File: src/rtl/deser8way_if.sv
// Handshake/bus bundle for the 8-way serial-to-parallel deserializer.
// master drives serial input and consumer ready; slave is the deserializer.
interface deser8way_if;
  logic       in_bit;
  logic       in_valid;
  logic       in_ready;
  logic       flush;
  logic [7:0] out;
  logic       out_valid;
  logic       out_ready;
  logic       any;
  logic       busy;

  modport master (
    output in_bit, in_valid, flush, out_ready,
    input  in_ready, out, out_valid, any, busy
  );

  modport slave (
    input  in_bit, in_valid, flush, out_ready,
    output in_ready, out, out_valid, any, busy
  );
endinterface

File: src/rtl/deser8way.sv
// Collects 8 serial bits into a byte and holds it until the consumer takes it.
// Bit placement is selected by LSB_FIRST; flush drops a partial word only.
module deser8way #(
  parameter bit LSB_FIRST = 1'b1
) (
  input logic        clk,
  input logic        rst,
  deser8way_if.slave bus
);
  typedef enum logic [1:0] {IDLE, SHIFT, FULL} state_t;

  state_t     state;
  logic [2:0] cnt;
  logic [2:0] pos;
  logic [7:0] sreg;
  logic [7:0] sreg_nxt;
  logic [7:0] out_q;
  logic       ov_q;
  logic       any_q;

  assign pos = LSB_FIRST ? cnt : 3'(3'd7 - cnt);

  // Word as it will look once the current bit lands; on the 8th bit this is the output word.
  always_comb begin
    sreg_nxt      = sreg;
    sreg_nxt[pos] = bus.in_bit;
  end

  always_ff @(posedge clk) begin
    if (rst) begin
      state <= IDLE;
      cnt   <= 3'd0;
      sreg  <= 8'h00;
      out_q <= 8'h00;
      ov_q  <= 1'b0;
      any_q <= 1'b0;
    end else begin
      case (state)
        IDLE, SHIFT: begin
          if (bus.flush) begin
            state <= IDLE;
            cnt   <= 3'd0;
            sreg  <= 8'h00;
          end else if (bus.in_valid) begin
            if (cnt == 3'd7) begin
              state <= FULL;
              cnt   <= 3'd0;
              sreg  <= 8'h00;
              out_q <= sreg_nxt;
              any_q <= |sreg_nxt;
              ov_q  <= 1'b1;
            end else begin
              state <= SHIFT;
              cnt   <= cnt + 3'd1;
              sreg  <= sreg_nxt;
            end
          end
        end
        // flush is deliberately ignored here: a complete word is never dropped.
        FULL: begin
          if (bus.out_ready) begin
            state <= IDLE;
            ov_q  <= 1'b0;
          end
        end
        default: state <= IDLE;
      endcase
    end
  end

  assign bus.in_ready  = (state != FULL);
  assign bus.busy      = (state == SHIFT);
  assign bus.out       = out_q;
  assign bus.out_valid = ov_q;
  assign bus.any       = any_q;
endmodule

File: src/flat_wrapper.sv
// flat-port wrapper written by rule: the top's interface ports become plain ports
module deser8way_flat 
#(
  parameter bit LSB_FIRST = 1'b1
)
  (clk, rst, bus_in_bit, bus_in_valid, bus_flush, bus_out_ready, bus_in_ready, bus_out, bus_out_valid, bus_any, bus_busy);
  deser8way_if bus_i ();
  input logic clk;
  input logic rst;
  input wire logic [$bits(bus_i.in_bit)-1:0] bus_in_bit;
  input wire logic [$bits(bus_i.in_valid)-1:0] bus_in_valid;
  input wire logic [$bits(bus_i.flush)-1:0] bus_flush;
  input wire logic [$bits(bus_i.out_ready)-1:0] bus_out_ready;
  output wire logic [$bits(bus_i.in_ready)-1:0] bus_in_ready;
  output wire logic [$bits(bus_i.out)-1:0] bus_out;
  output wire logic [$bits(bus_i.out_valid)-1:0] bus_out_valid;
  output wire logic [$bits(bus_i.any)-1:0] bus_any;
  output wire logic [$bits(bus_i.busy)-1:0] bus_busy;
  assign bus_i.in_bit = bus_in_bit;
  assign bus_i.in_valid = bus_in_valid;
  assign bus_i.flush = bus_flush;
  assign bus_i.out_ready = bus_out_ready;
  assign bus_in_ready = bus_i.in_ready;
  assign bus_out = bus_i.out;
  assign bus_out_valid = bus_i.out_valid;
  assign bus_any = bus_i.any;
  assign bus_busy = bus_i.busy;
  deser8way #(.LSB_FIRST(LSB_FIRST)) u_core (.clk(clk), .rst(rst), .bus(bus_i));
endmodule
File: config.mk
export PLATFORM = ihp-sg13g2
export DESIGN_NAME = deser8way_flat
export DESIGN_NICKNAME = d
export VERILOG_FILES = /design/src/rtl/deser8way_if.sv /design/src/rtl/deser8way.sv /design/src/flat_wrapper.sv
export SDC_FILE = /design/constraint.sdc
export NUM_CORES = 1
export LEC_CHECK = 0
export ABC_CLOCK_PERIOD_IN_PS = 1300
export BUFFER_PORTS_ARGS = -buffer_cell sg13g2_buf_2
export CELL_PAD_IN_SITES_DETAIL_PLACEMENT = 1
export CELL_PAD_IN_SITES_GLOBAL_PLACEMENT = 1
export CORE_UTILIZATION = 45
export DETAILED_ROUTE_END_ITERATION = 12
export PLACE_DENSITY = 0.83
export SYNTH_ARGS = -nofsm -noshare
export SYNTH_HDL_FRONTEND = slang
export SYNTH_SLANG_ARGS = --single-unit
File: constraint.sdc
create_clock -name clk -period 1.3 [get_ports clk]
set_input_delay 0.26 -clock clk [delete_from_list [all_inputs] [get_ports clk]]
set_output_delay 0.26 -clock clk [all_outputs]
set_load 0.03 [all_outputs]
# == Word level (Yosys, flattened, before mapping) ==
# Cells that the tools add are included.
# classes
n_shift,0
n_bitwise,1
eq_ne,9
mux,19
reduce_logical,10
div,0
n_mul,0
n_addsub,1
n_lt_le_gt_ge,2
# ops
cell,n
two-way mux 8 bit,3
two-way mux 3 bit,3
bitwise mux 8 bit,1
two-way mux 2 bit,4
!= test 2 bit (second input constant),4
OR reduction 8 bit,1
two-way mux 1 bit,5
AND reduction 5 bit,1
< comparator 3 x 4 -> 1 bit (second input constant),1
case mux 2 bit (2 select lines),1
AND reduction 2 bit,2
AND reduction 4 bit,1
nonzero test 2 bit,2
adder 3 x 1 -> 3 bit (second input constant),1
demux 1 bit (select 3 bit),1
== test 3 bit (second input constant),1
greater-or-equal comparator 3 x 1 -> 1 bit (second input constant),1
!= test 3 bit (second input constant),1
== test 2 x 1 -> 1 bit (second input constant),1
== test 2 bit (second input constant),1
zero test 2 bit,1
!= test 2 x 1 -> 1 bit (second input constant),1
case mux 1 bit (2 select lines),1
OR reduction 2 bit,1
2 further kinds,2
# word_totals
mem_bits_rw,0
latchBits,0
output_inout_bits,12
rom_bits,0
memories,0
register_bits,23
input_bits,6
wordCells,48

# == Depth between registers and ports, before layout ==
# depth
depth_word,8
ltp_mapped,6

# == Least setup slack after synthesis ==
# OpenSTA, ideal clock, no wires.
# synth_timing
kind,flip-flop to flip-flop
from,register u_core.cnt[1]
to,"register u_core.any_q, in the netlist u_core.bus.any"
arrival_ns,0.813
stages_incl_launch_ff,7
setup_time_ns,0.133
setup_slack_ns,0.354
cell_sequence,dfrbpq_1 > buf_8 > nand2b_1 > nor2_1 > mux2_2 > nor4_2 > a221oi_1
# synth_via
elab_chain_cells,6
elab_cells_between_ends,9
cone_classes,order compare: 2; eq/ne: 1; mux: 3; reduce/logical: 3
# synth_rtl
item,line,source
start: declaration,deser8way.sv:13,logic [2:0] cnt;
start signal: assignment,deser8way.sv:54,cnt <= cnt + 3'd1;
< comparator 3 x 4 -> 1 bit (not written as such) or greater-or-equal comparator 3 x 1 -> 1 bit (tied branches),deser8way.sv:26,sreg_nxt[pos] = bus.in_bit;
logical AND 1 bit (not written as such),deser8way.sv:26,
two-way mux 1 bit (not written as such),deser8way.sv:26,
demux 1 bit (select 3 bit),deser8way.sv:26,
bitwise mux 8 bit,deser8way.sv:26,
OR reduction 8 bit,deser8way.sv:50,any_q <= |sreg_nxt;
end signal: assignment,deser8way.sv:50,
end: declaration,deser8way.sv:19,logic any_q;
# Several ways; a longest one is shown, not always the timed one.
# A chain may end at the register's enable or synchronous reset.

# == Worst setup path in the final report ==
# layout_timing
from,register u_core.cnt[0]
to,"register u_core.any_q, in the netlist u_core.bus.any"
# The elaborated chain is that of the path after synthesis.

==> out/summary.json <==
{
  "route": {
    "viasPerCell": 5.63,
    "metal4WireLength_um": 31,
    "route.top_layer_used": "Metal4",
    "metal2Wirelength_um": 2570,
    "postRouteAntennaNets": 0,
    "drtPass1Iterations": 4,
    "detail_route.wl_per_cell_um": 22.3,
    "routed_wl_um": 4480,
    "vias": 1131,
    "drtIter0Drc": 81,
    "metal3_length_um": 1870,
    "drc_errors": 0
  },
  "finish": {
    "multi_input_area_um2": 1040,
    "share_of_post_route_cells_with_drive_strength_above_1_pct": 13.9,
    "fillers": 361,
    "postLayoutCoreUtil_pct": 55.7,
    "antenna_cells": 0,
    "sequential_cell_area_um2": 1130,
    "final-instance-count-excl-fill": 201,
    "finalNetCount": 208,
    "post-route-cell-area_um2": 2710,
    "syn_to_final_growth_pct": 16.9
  },
  "setup_path": {
    "worstSetupEndpoint": "u_core.bus.any$_SDFFE_PP0P_",
    "timing.critical_path.fanout_max": 8,
    "r2r.worst_path.cells": 6,
    "worst_setup_path_startpoint": "u_core.cnt[0]$_SDFFE_PP0P_",
    "r2r_start": "u_core.cnt[0]$_SDFFE_PP0P_",
    "crit_required_ns": 1.36,
    "arrival_ns": 1.23,
    "worstReg2RegEnd": "u_core.bus.any$_SDFFE_PP0P_",
    "regToRegSetupSlack_ns": 0.13,
    "worst_setup_path_start_kind": "flip-flop",
    "critical_path.endpoint_type": "flip-flop",
    "setup.worst_path.class": "reg2reg"
  },
  "clocking": {
    "cts-resized-gates": 0,
    "insertion_delay_ns": 0.19,
    "cts-hold-fix-buffers": 0,
    "cts_setup_buffers": 0,
    "cts_buffers": 5,
    "h-tree-depth": 2,
    "clkTransAtPathRegs_ns": 0.05,
    "clock_path_buffers": 2,
    "cts_root_buffer": "sg13g2_buf_4",
    "clock-sinks": 23,
    "cts_tree": "done"
  },
  "floorplanning": {
    "initial_core_util_pct": 47.7,
    "io-pin-count": 18,
    "dieArea_um2": 11400,
    "floorplan.rows": 18,
    "die_width_um": 107,
    "coreArea_um2": 4870,
    "die_height_um": 107,
    "num_tap_cells": 0
  },
  "global_route": {
    "maximum_number_of_pins_on_one_net_before_global_route_repair": 9,
    "grt_first_pass_wirelength_um": 7470,
    "via_count_of_the_first_global_routing_pass": 1201,
    "antenna_violations_before_repair": 0,
    "globalRouteOverflowTotal": 0,
    "groute.usage.overall_pct": 6.00
  },
  "logic_synthesis": {
    "synthesis.area_per_instance_um2": 15.5,
    "synth.cell_area_um2": 2320,
    "synth.yosys.seq_area_share_pct": 48.6,
    "post_synth_inst_count": 150,
    "synth_top_cell_area_share_pct": 48.6,
    "ys.warnings.count": 1,
    "synth.area.top_cells": "sg13g2_dfrbpq_1 49%, sg13g2_nor2_1 9.4%, sg13g2_a21oi_1 5.9%",
    "ys_types": 27,
    "synth.ff_latch_count": 23,
    "dominant_cell_type_by_area_after_synthesis": "sg13g2_dfrbpq_1"
  },
  "placement": {
    "dp_worst_setup_slack_ns": 0.144,
    "total_placed_instance_area_um2": 2630,
    "numPortBuffers": 17,
    "place_congestion": 0.468,
    "hpwlAfterDp_um": 3500,
    "place.detailed.instances": 195
  },
  "run": {
    "max-cap-violations": 0
  },
  "worst_hold_path": {
    "worst_hold_path.num_cells": 2,
    "hold_class": "in2reg"
  },
  "timing": {
    "clock-skew-final_ns": 0.00612,
    "worst_slack_ns": 0.133,
    "max_freq_mhz": 857,
    "timing_max_transition_violations_final": 0,
    "max_fanout_violation_count": 0,
    "tightest_slew_ns": 0.197,
    "setup_total_negative_slack_ns": 0,
    "rsz0062_at_grt": "no",
    "maxSlewHeadroom_pct": 92.2,
    "finalWorstPathRequiredPeriod_ns": 1.17,
    "timing.final.crit_share_pct": 89.8,
    "timing.final.hold_violations": 0,
    "setup_viol": 0
  },
  "pwr": {
    "power.density_nw_per_um2": 491,
    "power.ir.vdd_worst_v": 0.00639,
    "leakagePower_nw": 122
  },
  "run_status": {
    "outcome": "finished clean"
  }
}
==> cell families after synthesis <==
group           after synthesis  synth area share (%)
compound gates               32                  13.7
simple gates                 73                  26.4
other cells                   1                 0.313
mux                           6                  4.77
flops                        23                  48.6
buf+inv                      15                  6.18
==> layer usage <==
metal,global-route usage [%],vias up
Metal1,-,604
Metal2,16.1,521
Metal3,8.77,6
Metal4,0,0
Metal5,0,-
==> synthesized netlist by cell type <==
library cell	instances
sg13g2_buf_4	1
sg13g2_nor2_2	2
sg13g2_nor4_2	1
sg13g2_a221oi_1	1
sg13g2_a21oi_1	15
sg13g2_o21ai_1	5
sg13g2_nor2b_1	3
sg13g2_nand2_1	12
sg13g2_nand2b_1	7
sg13g2_or2_1	2
sg13g2_nand3_1	1
sg13g2_inv_1	6
sg13g2_a21o_1	2
sg13g2_nor3_1	9
sg13g2_nand4_1	1
sg13g2_a22oi_1	9
sg13g2_and2_1	2
sg13g2_mux2_1	5
sg13g2_nand3b_1	2
sg13g2_buf_1	3
sg13g2_buf_8	2
sg13g2_nor2_1	30
sg13g2_buf_2	3
sg13g2_mux2_2	1
sg13g2_dfrbpq_1	23
sg13g2_tiehi	1
sg13g2_and2_2	1
==> cell usage in the layout (no fill, tap or decap), types with 2 or more instances in the layout <==
master,Yosys,layout
sg13g2_buf_1,3,14
sg13g2_a22oi_1,9,9
sg13g2_and2_1,2,2
sg13g2_nand2_1,12,12
sg13g2_dfrbpq_1,23,23
sg13g2_nor3_1,9,9
sg13g2_inv_1,6,7
sg13g2_a21o_1,2,2
sg13g2_o21ai_1,5,5
sg13g2_nand2b_1,7,7
sg13g2_nor2_1,30,30
sg13g2_nor2b_1,3,3
sg13g2_a21oi_1,15,15
sg13g2_nor2_2,2,2
sg13g2_buf_2,3,18
sg13g2_or2_1,2,2
sg13g2_tiehi,1,23
sg13g2_nand3b_1,2,2
sg13g2_buf_4,1,5
sg13g2_mux2_1,5,5
==> final cells by class <==
| class | instances | share of cell area, % |
|---|---|---|
| flip-flops and latches | 23 | 41.5 |
| multi-input cells | 111 | 38.5 |
| repair buffers | 32 | 9.77 |
| tie cells | 23 | 6.15 |
| clock buffers | 5 | 2.68 |
| inverters | 6 | 1.20 |
| clock inverters | 1 | 0.201 |
==> metrics by stage <==
stage	hold WS, ns	total power [mW]
floorplan	0.264	1.03
detailed placement	0.288	1.04
finish	0.236	1.33
global route	0.235	1.37
CTS	0.232	1.34
global placement	0.289	1.04
==> sequential cells by signal (all words and copies together), names as in the netlist <==
register and count:
u_core.bus.out 8, u_core.sreg 8, u_core.cnt 3, u_core.state 2
u_core.bus.any 1, u_core.bus.out_valid 1
==> worst min path at each step <==
stage,startpoint,end,slack [ns]
floorplan,u_core.sreg[7]$_SDFFE_PP0P_,u_core.sreg[7]$_SDFFE_PP0P_,0.26
global placement,u_core.bus.out[6]$_SDFFE_PP0P_,u_core.bus.out[6]$_SDFFE_PP0P_,0.29
detailed placement,u_core.sreg[7]$_SDFFE_PP0P_,u_core.sreg[7]$_SDFFE_PP0P_,0.29
CTS,rst,u_core.bus.out[2]$_SDFFE_PP0P_,0.23
global route,rst,u_core.bus.out[2]$_SDFFE_PP0P_,0.24
finish,rst,u_core.bus.out[2]$_SDFFE_PP0P_,0.24
==> worst max-delay path, cell delays in order, from the launching register on <==
cell and delay [ns]:
sg13g2_dfrbpq_1 0.27, sg13g2_buf_1 0.13, sg13g2_nand2b_1 0.10, sg13g2_nor2_1 0.09, sg13g2_mux2_2 0.22, sg13g2_nor4_2 0.14
sg13g2_a221oi_1 0.09
==> power breakdown <==
part	switching [mW]	internal [mW]
logic	0.0449	0.0245
registers	0.00367	0.960
clock network	0.154	0.144
(Power assumes the default switching activity.)
